===== config.mk =====
export PLATFORM = ihp-sg13g2
export DESIGN_NAME = evt_packer
export DESIGN_NICKNAME = d
export VERILOG_FILES = /design/src/rtl/evt_packer.sv
export SDC_FILE = /design/constraint.sdc
export NUM_CORES = 1
export LEC_CHECK = 0
export BUFFER_PORTS_ARGS = -buffer_cell sg13g2_buf_2
export CELL_PAD_IN_SITES_DETAIL_PLACEMENT = 1
export CELL_PAD_IN_SITES_GLOBAL_PLACEMENT = 1
export CORE_MARGIN = 30
export CORE_UTILIZATION = 40
export DETAILED_ROUTE_END_ITERATION = 10
export HOLD_SLACK_MARGIN = 0.03
export PLACE_DENSITY_LB_ADDON = 0.1
export REMOVE_ABC_BUFFERS = 1
export SLEW_MARGIN = 5
export SYNTH_ARGS = -nofsm -noshare
export SYNTH_HDL_FRONTEND = slang
export SYNTH_SLANG_ARGS = --single-unit

===== constraint.sdc =====
create_clock -name clk -period 2.67 [get_ports clk]
set_input_delay 0.534 -clock clk [delete_from_list [all_inputs] [get_ports clk]]
set_output_delay 0.534 -clock clk [all_outputs]
set_load 0.02 [all_outputs]

===== src/rtl/evt_packer.sv =====
// Event packetizer: snapshots one event's results and serialises them as SW-bit words to the slow FIFO.
// Optional checksum trailer is compiled in with `define PKT_CHECKSUM_EN.
module evt_packer #(
   parameter int              NCH    = 4,
   parameter int              DW     = 16,
   parameter logic [2*DW-1:0] PID    = 32'h4142504d,
   parameter int              FREE_W = 8
) (
   input  logic                clk,
   input  logic                rst,
   input  logic                evt_rdy,
   input  logic                cal_flag,
   input  logic [DW-1:0]       status,
   input  logic [DW-1:0]       x,
   input  logic [DW-1:0]       y,
   input  logic [DW-1:0]       s,
   input  logic [NCH*2*DW-1:0] power,
   input  logic [NCH*2*DW-1:0] cal_power,
   input  logic [NCH*DW-1:0]   maxv,
   input  logic                rst_evt_cnt,
   input  logic [FREE_W-1:0]   fifo_free,
   output logic                fifo_wr,
   output logic [2*DW-1:0]     fifo_din,
   output logic                busy,
   output logic [15:0]         evt_cnt,
   output logic [15:0]         drop_cnt
);

   localparam int SW  = 2 * DW;
   localparam int NMW = (NCH + 1) / 2;
`ifdef PKT_CHECKSUM_EN
   localparam int CK = 1;
`else
   localparam int CK = 0;
`endif
   localparam int              PKT_LEN = 4 + NCH + NMW + CK;
   localparam int              IW      = $clog2(PKT_LEN + 1);
   localparam logic [IW-1:0]   LEN_I   = IW'(PKT_LEN);
   localparam logic [14:0]     LEN15   = 15'(PKT_LEN);
   localparam logic [31:0]     LEN32   = 32'(PKT_LEN);

   typedef enum logic {IDLE, EMIT} state_t;

   state_t              state_reg;
   logic [IW-1:0]       idx_reg;
   logic                fifo_wr_reg;
   logic [SW-1:0]       fifo_din_reg;
   logic [15:0]         evt_cnt_reg;
   logic [15:0]         drop_cnt_reg;
   logic                cap_cal_reg;
   logic [15:0]         cap_cnt_reg;
   logic [DW-1:0]       cap_x_reg, cap_y_reg, cap_s_reg, cap_status_reg;
   logic [NCH*SW-1:0]   cap_pow_reg;
   logic [NCH*DW-1:0]   cap_maxv_reg;
`ifdef PKT_CHECKSUM_EN
   logic [SW-1:0]       acc_reg;
`endif

   logic [15:0]   evt_base;
   logic [15:0]   drop_base;
   logic          admit;
   logic          drop_evt;
   logic [SW-1:0] word_sel;
   logic [SW-1:0] words [PKT_LEN];

   // Counter clear is applied before any same-cycle event is counted.
   assign evt_base  = rst_evt_cnt ? 16'd0 : evt_cnt_reg;
   assign drop_base = rst_evt_cnt ? 16'd0 : drop_cnt_reg;
   assign admit     = evt_rdy && (state_reg == IDLE) && (32'(fifo_free) >= LEN32);
   assign drop_evt  = evt_rdy && !admit;

   assign words[0] = PID;
   assign words[1] = SW'({cap_cal_reg, LEN15, cap_cnt_reg});
   assign words[2] = {cap_x_reg, cap_y_reg};
   assign words[3] = {cap_s_reg, cap_status_reg};

   genvar gi;
   generate
      for (gi = 0; gi < NCH; gi++) begin : g_pow
         assign words[4+gi] = cap_pow_reg[gi*SW +: SW];
      end
      for (gi = 0; gi < NMW; gi++) begin : g_max
         if (2*gi + 1 < NCH) begin : g_pair
            assign words[4+NCH+gi] = {cap_maxv_reg[2*gi*DW +: DW], cap_maxv_reg[(2*gi+1)*DW +: DW]};
         end else begin : g_last
            assign words[4+NCH+gi] = {cap_maxv_reg[2*gi*DW +: DW], {DW{1'b0}}};
         end
      end
   endgenerate

`ifdef PKT_CHECKSUM_EN
   assign words[PKT_LEN-1] = acc_reg;
`endif

   always_comb begin
      word_sel = '0;
      for (int i = 0; i < PKT_LEN; i++) begin
         if (idx_reg == IW'(i)) word_sel = words[i];
      end
   end

   always_ff @(posedge clk) begin
      if (rst) begin
         state_reg      <= IDLE;
         idx_reg        <= '0;
         fifo_wr_reg    <= 1'b0;
         fifo_din_reg   <= '0;
         evt_cnt_reg    <= '0;
         drop_cnt_reg   <= '0;
         cap_cal_reg    <= 1'b0;
         cap_cnt_reg    <= '0;
         cap_x_reg      <= '0;
         cap_y_reg      <= '0;
         cap_s_reg      <= '0;
         cap_status_reg <= '0;
         cap_pow_reg    <= '0;
         cap_maxv_reg   <= '0;
`ifdef PKT_CHECKSUM_EN
         acc_reg        <= '0;
`endif
      end else begin
         evt_cnt_reg  <= evt_base + 16'(evt_rdy && !cal_flag);
         drop_cnt_reg <= (drop_evt && drop_base != 16'hFFFF) ? drop_base + 16'd1 : drop_base;
         case (state_reg)
            IDLE: begin
               fifo_wr_reg <= 1'b0;
               if (admit) begin
                  cap_cal_reg    <= cal_flag;
                  cap_cnt_reg    <= evt_base;
                  cap_x_reg      <= x;
                  cap_y_reg      <= y;
                  cap_s_reg      <= s;
                  cap_status_reg <= status;
                  cap_pow_reg    <= cal_flag ? cal_power : power;
                  cap_maxv_reg   <= maxv;
                  // W0 is constant, so it goes out straight from the admission edge.
                  fifo_wr_reg    <= 1'b1;
                  fifo_din_reg   <= PID;
                  idx_reg        <= IW'(1);
`ifdef PKT_CHECKSUM_EN
                  acc_reg        <= PID;
`endif
                  state_reg      <= EMIT;
               end
            end
            EMIT: begin
               if (idx_reg == LEN_I) begin
                  fifo_wr_reg <= 1'b0;
                  state_reg   <= IDLE;
               end else begin
                  fifo_din_reg <= word_sel;
                  idx_reg      <= idx_reg + 1'b1;
`ifdef PKT_CHECKSUM_EN
                  acc_reg      <= acc_reg ^ word_sel;
`endif
               end
            end
            default: state_reg <= IDLE;
         endcase
      end
   end

   assign fifo_wr  = fifo_wr_reg;
   assign fifo_din = fifo_din_reg;
   assign busy     = fifo_wr_reg;
   assign evt_cnt  = evt_cnt_reg;
   assign drop_cnt = drop_cnt_reg;

endmodule


==> impl_metrics.csv, run 1 <==
group,metric,value,unit
power,vdd.ir_drop.worst,7.97,mV
logic_synthesis,yosysSeqAreaShare,49.0,%
setup_path,ff2ff_path_depth,7,
setup_path,max_stage_delay,0.62,ns
setup_path,worstPathMaxFanout,8,
outcome,status,"finished clean",
global_route,grt_pass1_wl,152000,um
cts,holdBufCountCts,0,
timing,setup_tns,0,ns
logic_synthesis,synth_top_area_cell,"dfrbpq_1",
cts,path_clk_slew,0.03,ns
final_layout,fin_util,51.1,%
detailed_routing,post_drt_wl_per_cell,34.8,um
die,io_pins,463,
setup_path,worst-setup-path-type,"reg2reg",
timing,drv_fanout,0,
detailed_routing,dr_wl_metal4,984,um
setup_path,crit_path_end_kind,"register",
cts,cts_setup_buffers,0,
logic_synthesis,syn_area,34300,um2
cts,numCtsBuffers,52,
timing,rsz0062_at_grt,"false",
timing,clock_skew,0.00460,ns
die,start_util,40.3,%
detailed_routing,vias,17033,
die,die_w,353,um
timing,slew_viol_final,0,
place,place_congestion,0.599,
power,netSwitchingFraction,18.6,%
min_path,hold_path_depth,2,
logic_synthesis,synth.avg_cell_area,16.1,um2
die,die_h,353,um
final_layout,stdcell_count,3042,
place,io_buffers,461,
cts,clock-root-buffer,"buf_16",
timing,hold_viol,0,
cts,ctsHtreeMaxLevel,3,
detailed_routing,routed_wl,106000,um
die,taps,0,
power,internal_power,11.0,mW
logic_synthesis,synth_top_area_share,49.0,%
min_path,hold_path.class,"reg2reg",
cts,cts_buffer_depth,3,
final_layout,fillers,5908,
final_layout,drive_above_1_share,18.9,%
detailed_routing,metal3_length,54000,um
timing,relSlewSlack,65.7,%
timing,max_freq,495,MHz
logic_synthesis,synth_area_leaders,"dfrbpq_1 (49%), mux2_1 (8.0%), nand2_1 (6.9%)",
setup_path,crit_path_cell_trace,"buf_1 > nor2b_1 > buf_4 > a22oi_1 > inv_1 > a221oi_1 > a221oi_1",
logic_synthesis,yosys_most_used_dff,"dfrbpq_1",
detailed_routing,top_layer_used,"Metal4",
min_path,holdPathEnd,"cap_maxv_reg[21]",
power,clkPwrFrac,35.0,%
global_route,antenna_found_initial,0,
global_route,grt_overflow,0,
setup_path,cp_common_cell,"a221oi_1",
power,comb_power_share,9.8,%
global_route,grt_max_degree,9,
global_route,grt_pass1_vias,19022,
detailed_routing,viasPerCell,5.60,
cts,cts_tree,"done",
logic_synthesis,yosysMostFrequentCell,"dfrbpq_1",
setup_path,critPathTopFamily,"simple AND/OR/NAND/NOR gates",
logic_synthesis,synth.distinct_cells,41,
setup_path,r2r_slack,0.65,ns
final_layout,area_growth,26.7,%
power,power_density,312,nW/um2
power,switching_power,2.52,mW
setup_path,crit_required,2.80,ns
setup_path,arrival,2.15,ns
detailed_routing,route.detailed.drc,0,
setup_path,startpoint_type,"register",
flow_run,max-cap-violations,0,
logic_synthesis,ys_top_cells_by_count,"dfrbpq_1 (343), nand2_1 (327), nor2_1 (323), a21oi_1 (202), mux2_1 (151)",
timing,tightest_slew,0.860,ns
die,core.rowCount,77,
detailed_routing,drt-initial-drc-count,695,
setup_path,crit-reg2reg-capture,"fifo_din[29]",
setup_path,reg2reg_from,"idx_reg[1]",
logic_synthesis,yosysWarningCount,1,
setup_path,crit_buf_inv,3,
place,placed_cells,2984,
power,seq_power_share,55.3,%
timing,period_minus_slack,2.02,ns
setup_path,crit_slowest_cell,"nor2b_1",
cts,clkLatencyLatePin,0.28,ns
die,die-area,124000,um2
final_layout,largest_reg_flops,128,
timing,final.period_utilization,75.7,%
timing,setup_violations,0,
global_route,grt_usage,10.8,%
power,p_leak,2540,nW
logic_synthesis,yosys_register_bits,343,
cts,cts_sinks,343,
detailed_routing,antenna_left,0,
detailed_routing,wl_metal2,50700,um
logic_synthesis,synth_cells,2129,
min_path,hp-start,"cap_maxv_reg[21]",
place,dp_hpwl,88000,um
final_layout,n_antenna_cell,0,
die,coreArea,85100,um2
power,power.total,13.5,mW
detailed_routing,first_pass_iters,4,
final_layout,fin_nets,3435,
cts,cts-resized-gates,0,
[final cells by class]
type	instances	area, um2	share of cell area (%)
multi-input cells	1547	15100	34.8
repair buffers	719	6290	14.5
clock inverters	1	5.44	0.0125
clock buffers	57	2590	5.95
flip-flops and latches	343	16800	38.7
inverters	32	178	0.409
tie cells	343	2490	5.73
[per-stage QoR]
stage | hold slack, ns | worst slack, ns | cell area [um2]
floorplan | 0.266 | -3.73 | 34600
global placement | 0.285 | 0.403 | 40900
detailed placement | 0.290 | 0.370 | 40900
CTS | 0.297 | 0.622 | 43500
global route | 0.309 | 0.430 | 43500
finish | 0.296 | 0.650 | 43500
[per-layer routing]
metal / GRT usage, % / vias to the layer above
Metal3: 20.0 / 157
Metal2: 23.4 / 7842
Metal4: 0.0134 / 0
Metal1: - / 9034
Metal5: 0 / -
[worst min-delay path, delay by kind of cell (launching register included)]
family             cells  cell delay (ns)
DFF                    1             0.17
and+or+nand+nor        1             0.03
AOI/OAI and AO/OA      1             0.05
[layout by cell type, fill, tap and decap left out, types with 3 or more instances in the layout]
| cell type | count |
|---|---|
| buf_2 | 485 |
| dfrbpq_1 | 343 |
| tiehi | 343 |
| nand2_1 | 327 |
| nor2_1 | 323 |
| buf_1 | 219 |
| a21oi_1 | 202 |
| mux2_1 | 151 |
| nor3_1 | 144 |
| a22oi_1 | 71 |
| buf_16 | 57 |
| o21ai_1 | 48 |
| a221oi_1 | 38 |
| nand3_1 | 35 |
| inv_1 | 31 |
| nor2b_1 | 26 |
| and2_1 | 25 |
| a21o_1 | 23 |
| nand3b_1 | 18 |
| nand2b_1 | 16 |
| or2_1 | 15 |
| and3_1 | 13 |
| nor4_1 | 10 |
| xnor2_1 | 10 |
| and4_1 | 10 |
| nand4_1 | 10 |
| buf_8 | 9 |
| xor2_1 | 7 |
| nor2_2 | 6 |
| buf_4 | 6 |
| or3_1 | 5 |
| nor4_2 | 3 |
[power by group through the flow]
stage / logic, mW / clock network, mW / registers, mW
floorplan: 0.821 / 0 / 7.53
global placement: 1.29 / 0 / 7.53
detailed placement: 1.32 / 0 / 7.54
CTS: 1.33 / 4.76 / 7.49
global route: 1.47 / 4.94 / 7.51
finish: 1.33 / 4.74 / 7.49
[worst max path at each step]
stage,slack (ns),from,depth (start not counted),endpoint
final,0.65,idx_reg[1],7,fifo_din[29]
after global placement,0.40,fifo_free[2],8,cap_pow_reg[10]
after detailed placement,0.37,evt_rdy,8,cap_pow_reg[74]
after CTS,0.62,idx_reg[1],7,fifo_din[23]
after global routing,0.43,idx_reg[1],7,fifo_din[23]
after floorplan,-3.73,fifo_free[2],5,idx_reg[1]
[logic make-up (layout without fill, tap and decap cells)]
group	Yosys count	count (layout)	share of synthesized area, %
simple gates	995	995	23.8
other cells	1	343	0.0212
flops	343	343	49.0
xor+xnor	17	17	0.720
buf+inv	238	809	6.94
mux	153	153	8.21
compound gates	382	382	11.3
(Power assumes the default switching activity.)
==> inputs of run 2 (changes only) <==
- ABC_AREA: default -> 1
- clock period: 2.67 -> 1.89 ns (I/O delays scaled with it)
==> impl_metrics.csv, run 2 <==
group,metric,value,unit
outcome,status,"finished clean",
cts,cts_buffer_depth,3,
detailed_routing,post_drt_wl_per_cell,32.4,um
global_route,grt_pass1_wl,137000,um
timing,clock_skew,0.00824,ns
setup_path,worstPathMaxFanout,7,
power,seq_power_share,57.8,%
place,dp_slack,-0.0254,ns
min_path,hold_path.class,"in2reg",
timing,max_freq,593,MHz
setup_path,startpoint_type,"register",
die,start_util,40.4,%
power,internal_power,15.1,mW
min_path,hold_path_depth,3,
timing,tightest_slew,0.338,ns
setup_path,crit_buf_inv,2,
die,coreArea,76400,um2
die,taps,0,
final_layout,largest_reg_flops,128,
global_route,grt_max_degree,9,
cts,cts_setup_buffers,0,
setup_path,worst-setup-path-type,"reg2reg",
cts,cts_tree,"done",
detailed_routing,routed_wl,95900,um
place,io_buffers,461,
global_route,grt_usage,10.7,%
cts,path_clk_slew,0.03,ns
final_layout,design_area,40900,um2
setup_path,arrival,1.89,ns
power,clkPwrFrac,33.9,%
power,p_leak,2160,nW
cts,clkLatencyLatePin,0.34,ns
logic_synthesis,synth.distinct_cells,27,
logic_synthesis,yosysMostFrequentCell,"a21oi_1",
die,die_h,338,um
final_layout,final_common_cell,"buf_2",
timing,rsz0062_at_grt,"false",
global_route,antenna_found_initial,0,
power,power.total,18.5,mW
die,io_pins,463,
logic_synthesis,yosys_most_used_dff,"dfrbpq_1",
logic_synthesis,synth_xor_area_share,0,%
setup_path,max_stage_delay,0.27,ns
die,die-area,114000,um2
final_layout,fin_util,53.6,%
timing,hold_viol,0,
power,power_density,451,nW/um2
logic_synthesis,ys_top_cells_by_count,"a21oi_1 (455), dfrbpq_1 (343), o21ai_1 (294), inv_1 (181), buf_1 (161)",
final_layout,area_growth,32.7,%
timing,final.period_utilization,89.2,%
detailed_routing,first_pass_iters,4,
power,vdd.ir_drop.worst,11.8,mV
timing,slew_viol_final,0,
setup_path,reg2reg_from,"idx_reg[3]",
logic_synthesis,yosysWarningCount,1,
logic_synthesis,synth_compound_area_share,25.9,%
place,place_congestion,0.574,
cts,holdBufCountCts,0,
detailed_routing,antenna_left,0,
logic_synthesis,syn_area,30800,um2
cts,cts_sinks,343,
setup_path,ff2ff_path_depth,8,
timing,drv_fanout,0,
detailed_routing,viasPerCell,5.57,
setup_path,crit_required,2.10,ns
place,postPlaceCellArea,38500,um2
final_layout,mostFrequentLayoutCells,"buf_2 (493), a21oi_1 (455), dfrbpq_1 (343), tiehi (343), o21ai_1 (294)",
timing,period_minus_slack,1.69,ns
power,comb_power_share,8.3,%
setup_path,crit_slowest_cell,"nand2_1",
final_layout,fin_nets,3350,
global_route,grt_overflow,0,
setup_path,r2r_slack,0.20,ns
min_path,hp-start,"status[3]",
logic_synthesis,synth.avg_cell_area,15.6,um2
logic_synthesis,yosys_register_bits,343,
cts,clock-root-buffer,"buf_8",
timing,setup_violations,0,
logic_synthesis,synth_top_area_cell,"dfrbpq_1",
detailed_routing,wl_metal2,52200,um
logic_synthesis,synth_top_area_share,54.5,%
place,dp_hpwl,79200,um
final_layout,drive_above_1_share,19.6,%
power,switching_power,3.34,mW
setup_path,crit_path_cell_trace,"nor2b_1 > nand2_1 > inv_2 > buf_1 > a22oi_1 > nand4_1 > nand2_1 > a21oi_1",
die,core.rowCount,73,
setup_path,crit_path_end_kind,"register",
cts,numCtsBuffers,52,
logic_synthesis,synth_area_leaders,"dfrbpq_1 (54%), a21oi_1 (13%), o21ai_1 (8.6%)",
detailed_routing,drt-initial-drc-count,647,
logic_synthesis,synth.area.mux_share,0,%
detailed_routing,metal3_length,42500,um
timing,worst_slack,0.204,ns
logic_synthesis,synth_comb_area_leader,"compound AO/OA/AOI/OAI gates",
flow_run,max-cap-violations,0,
logic_synthesis,yosysSeqAreaShare,54.5,%
global_route,grt_pass1_vias,17640,
logic_synthesis,synth-simple-area-share,12.1,%
timing,relSlewSlack,86.5,%
detailed_routing,route.detailed.drc,0,
logic_synthesis,synth_cells,1975,
setup_path,crit-reg2reg-capture,"fifo_din[29]",
detailed_routing,dr_wl_metal4,1190,um
cts,ctsHtreeMaxLevel,3,
final_layout,n_antenna_cell,0,
min_path,holdPathEnd,"cap_status_reg[3]",
detailed_routing,vias,16472,
setup_path,cp_common_cell,"nand2_1",
die,die_w,338,um
power,netSwitchingFraction,18.1,%
setup_path,critPathTopFamily,"simple AND/OR/NAND/NOR gates",
## run 2: power by group through the flow
| stage | logic, mW | clock network, mW | registers [mW] |
|---|---|---|---|
| floorplan | 0.965 | 0 | 10.7 |
| detailed placement | 1.52 | 0 | 10.7 |
| CTS | 1.53 | 6.28 | 10.7 |
| global placement | 1.46 | 0 | 10.7 |
| global route | 1.72 | 6.54 | 10.7 |
| finish | 1.54 | 6.25 | 10.7 |
## run 2: layout make-up
class / instances / area (um2)
fillers: 5354 / 35500
clock inverters: 1 / 5.44
clock buffers: 57 / 2390
repair buffers: 747 / 6500
flip-flops and latches: 343 / 16800
tie cells: 343 / 2490
inverters: 183 / 1010
multi-input cells: 1283 / 11700
## run 2: kinds of logic (layout without fill, tap and decap cells)
logic type,after synthesis,in the layout
buffers and inverters,348,988
AOI/OAI and AO/OA,848,848
other,1,343
and+or+nand+nor,435,435
DFF,343,343
## run 2: repair_timing
action / in CTS / in global routing
gates resized for setup: 1 / 2
endpoints found under the hold margin: 0 / 0
cloned: 0 / 0
endpoints found under the setup margin: 1 / 17
## run 2: layer usage
metal | track usage (%) | part of all wire (%) | up-vias
Metal3 | 17.2 | 44 | 162
Metal5 | 0 | 0 | -
Metal2 | 26.2 | 54 | 7607
Metal4 | 0.0931 | 1.2 | 0
Metal1 | - | - | 8703
## run 2: metrics by stage
stage	hold WS, ns	cells	TNS [ns]
6_report	0.200	2957	0
5_1_grt	0.152	2957	0
4_1_cts	0.166	2957	0
3_5_place_dp	0.280	2899	-0.0254
3_3_place_gp	0.276	2899	0
2_1_floorplan	0.268	2152	-1420.14
## run 2: worst max-delay path by stage
stage,from,end,cells past startpoint
2_1_floorplan,evt_rdy,cap_cnt_reg[2],6
3_3_place_gp,rst_evt_cnt,evt_cnt[15],12
3_5_place_dp,rst_evt_cnt,evt_cnt[15],11
4_1_cts,idx_reg[3],fifo_din[29],8
5_1_grt,idx_reg[3],fifo_din[29],8
6_report,idx_reg[3],fifo_din[29],8
## run 2: worst register-to-register path, delay by kind of cell (launching register included)
family	cells	stage delay [ns]
DFF	1	0.21
AOI/OAI and AO/OA	2	0.20
and+or+nand+nor	4	0.65
buffers and inverters	2	0.50
==> inputs of run 3 (changes only) <==
- CTS_CLUSTER_DIAMETER: default -> 40
- clock period: 1.89 -> 2.1 ns (I/O delays scaled with it)
==> impl_metrics.csv, run 3 (synthesis gave the netlist of run 2 again) <==
group,metric,value,unit
timing,relSlewSlack,79.7,%
setup_path,worstPathMaxFanout,6,
min_path,hp-start,"maxv[26]",
detailed_routing,drt-initial-drc-count,771,
detailed_routing,viasPerCell,5.59,
final_layout,fillers,5245,
place,place_congestion,0.564,
setup_path,crit_required,2.38,ns
cts,holdBufCountCts,0,
die,coreArea,76400,um2
outcome,status,"finished, violations left",
die,taps,0,
detailed_routing,routed_wl,98800,um
cts,cts_tree,"done",
global_route,grt_usage,11.1,%
die,die_w,338,um
final_layout,fin_util,56.7,%
detailed_routing,vias,16967,
global_route,grt_overflow,0,
setup_path,max_stage_delay,0.32,ns
timing,setup_violations,0,
die,io_pins,463,
final_layout,stdcell_count,3033,
flow_run,max-cap-violations,0,
timing,hold_viol,0,
timing,setup_tns,0,ns
setup_path,crit_path_cell_trace,"inv_1 > nor2_1 > nand2_1 > inv_1 > buf_2 > nand2_1 > o21ai_1 > a221oi_1 > nand4_1 > nand2_1 > a21oi_1",
setup_path,worst-setup-path-type,"reg2reg",
timing,final.period_utilization,82.7,%
setup_path,reg2reg_from,"idx_reg[1]",
final_layout,fin_nets,3375,
cts,path_clk_slew,0.02,ns
cts,cts_buffer_depth,3,
final_layout,largest_reg_flops,128,
power,power.total,21.1,mW
setup_path,crit_slowest_cell,"inv_1",
global_route,antenna_found_initial,1,
die,die_h,338,um
final_layout,final_common_cell,"buf_2",
cts,ctsHtreeMaxLevel,4,
timing,period_minus_slack,1.74,ns
power,p_leak,2060,nW
timing,drv_fanout,1,
timing,tightest_slew,0.509,ns
power,vdd.ir_drop.worst,11.1,mV
power,comb_power_share,6.5,%
final_layout,drive_above_1_share,21.0,%
setup_path,ff2ff_path_depth,11,
place,dp_hpwl,79200,um
place,io_buffers,461,
final_layout,n_antenna_cell,0,
final_layout,mostFrequentLayoutCells,"buf_2 (486), a21oi_1 (455), dfrbpq_1 (343), tiehi (343), o21ai_1 (294)",
setup_path,critPathTopFamily,"buffers and inverters",
timing,slew_viol_final,0,
min_path,hold_path.class,"in2reg",
global_route,grt_pass1_vias,18022,
detailed_routing,first_pass_iters,4,
cts,cts-resized-gates,0,
timing,max_freq,576,MHz
die,core.rowCount,73,
power,switching_power,3.85,mW
timing,clock_skew,0.00655,ns
cts,clkLatencyLatePin,0.41,ns
setup_path,startpoint_type,"register",
setup_path,arrival,2.01,ns
setup_path,crit-reg2reg-capture,"fifo_din[4]",
detailed_routing,antenna_left,0,
power,seq_power_share,45.5,%
detailed_routing,post_drt_wl_per_cell,32.6,um
power,power_density,487,nW/um2
die,start_util,40.4,%
final_layout,area_growth,40.4,%
timing,rsz0062_at_grt,"false",
die,die-area,114000,um2
setup_path,crit_path_end_kind,"register",
setup_path,cp_common_cell,"nand2_1",
setup_path,crit_buf_inv,3,
cts,cts_setup_buffers,0,
cts,numCtsBuffers,93,
detailed_routing,route.detailed.drc,0,
power,clkPwrFrac,48.0,%
min_path,hold_path_depth,3,
place,placed_cells,2883,
outcome,violations,"max-fanout violations",
min_path,holdPathEnd,"cap_maxv_reg[26]",
cts,clock-root-buffer,"buf_8",
power,internal_power,17.2,mW
global_route,grt_pass1_wl,142000,um
power,netSwitchingFraction,18.3,%
global_route,grt_max_degree,17,
setup_path,r2r_slack,0.36,ns
cts,cts_sinks,343,
==> run 3: changes by cell type in the layout (fill, tap and decap cells not counted), moves of 2 or more <==
cell    delta
inv_2     +11
buf_8      -4
inv_1     +18
buf_2      -7
buf_4      -2
buf_16    +50
inv_4     +10
==> run 3: cell type report <==
class | instances | area [um2] | area share [%]
Sequential cell | 343 | 16800 | 38.8
Clock buffer | 110 | 4730 | 10.9
Clock inverter | 40 | 296 | 0.683
Tie cell | 343 | 2490 | 5.75
Multi-Input combinational cell | 1283 | 11700 | 27.1
Timing Repair Buffer | 731 | 6250 | 14.4
Inverter | 183 | 1000 | 2.32
==> run 3: through the flow <==
stage | worst slack [ns] | hold WS, ns | instance area, um2
floorplan | -6.38 | 0.268 | 32000
global placement | 0.0740 | 0.276 | 38300
detailed placement | -0.0128 | 0.280 | 38300
CTS | 0.260 | 0.129 | 43300
global route | 0.124 | 0.124 | 43300
finish | 0.363 | 0.171 | 43300
==> run 3: how the worst max path moves through the flow <==
stage                     endpoint         from  depth (start not counted)  slack (ns)
finish                 fifo_din[4]   idx_reg[1]                         11        0.36
global route           fifo_din[7]   idx_reg[3]                          7        0.12
CTS                    fifo_din[7]   idx_reg[3]                          7        0.26
detailed placement     evt_cnt[15]  rst_evt_cnt                         11       -0.01
global placement       evt_cnt[15]  rst_evt_cnt                         11        0.07
floorplan           cap_cnt_reg[2]      evt_rdy                          6       -6.38
==> run 3: power by group through the flow <==
stage | Clock (mW) | Combinational, mW | Sequential (mW)
after detailed placement | 0 | 1.35 | 9.66
after global routing | 10.5 | 1.54 | 9.63
after CTS | 10.1 | 1.36 | 9.60
after global placement | 0 | 1.29 | 9.64
after floorplan | 0 | 0.869 | 9.63
final | 10.1 | 1.37 | 9.60
==> run 3: layer usage <==
layer	up-vias	global-route usage, %	wire length (um)
Metal1	8819	-	-
Metal2	7881	28.0	53900
Metal3	267	17.2	42700
Metal4	0	0.216	2190
Metal5	-	0	0
==> run 3: worst register-to-register path, delay by kind of cell (launching register included) <==
kind,cells,stage delay [ns]
simple gates,5,0.56
buf+inv,3,0.61
compound gates,3,0.22
flops,1,0.21
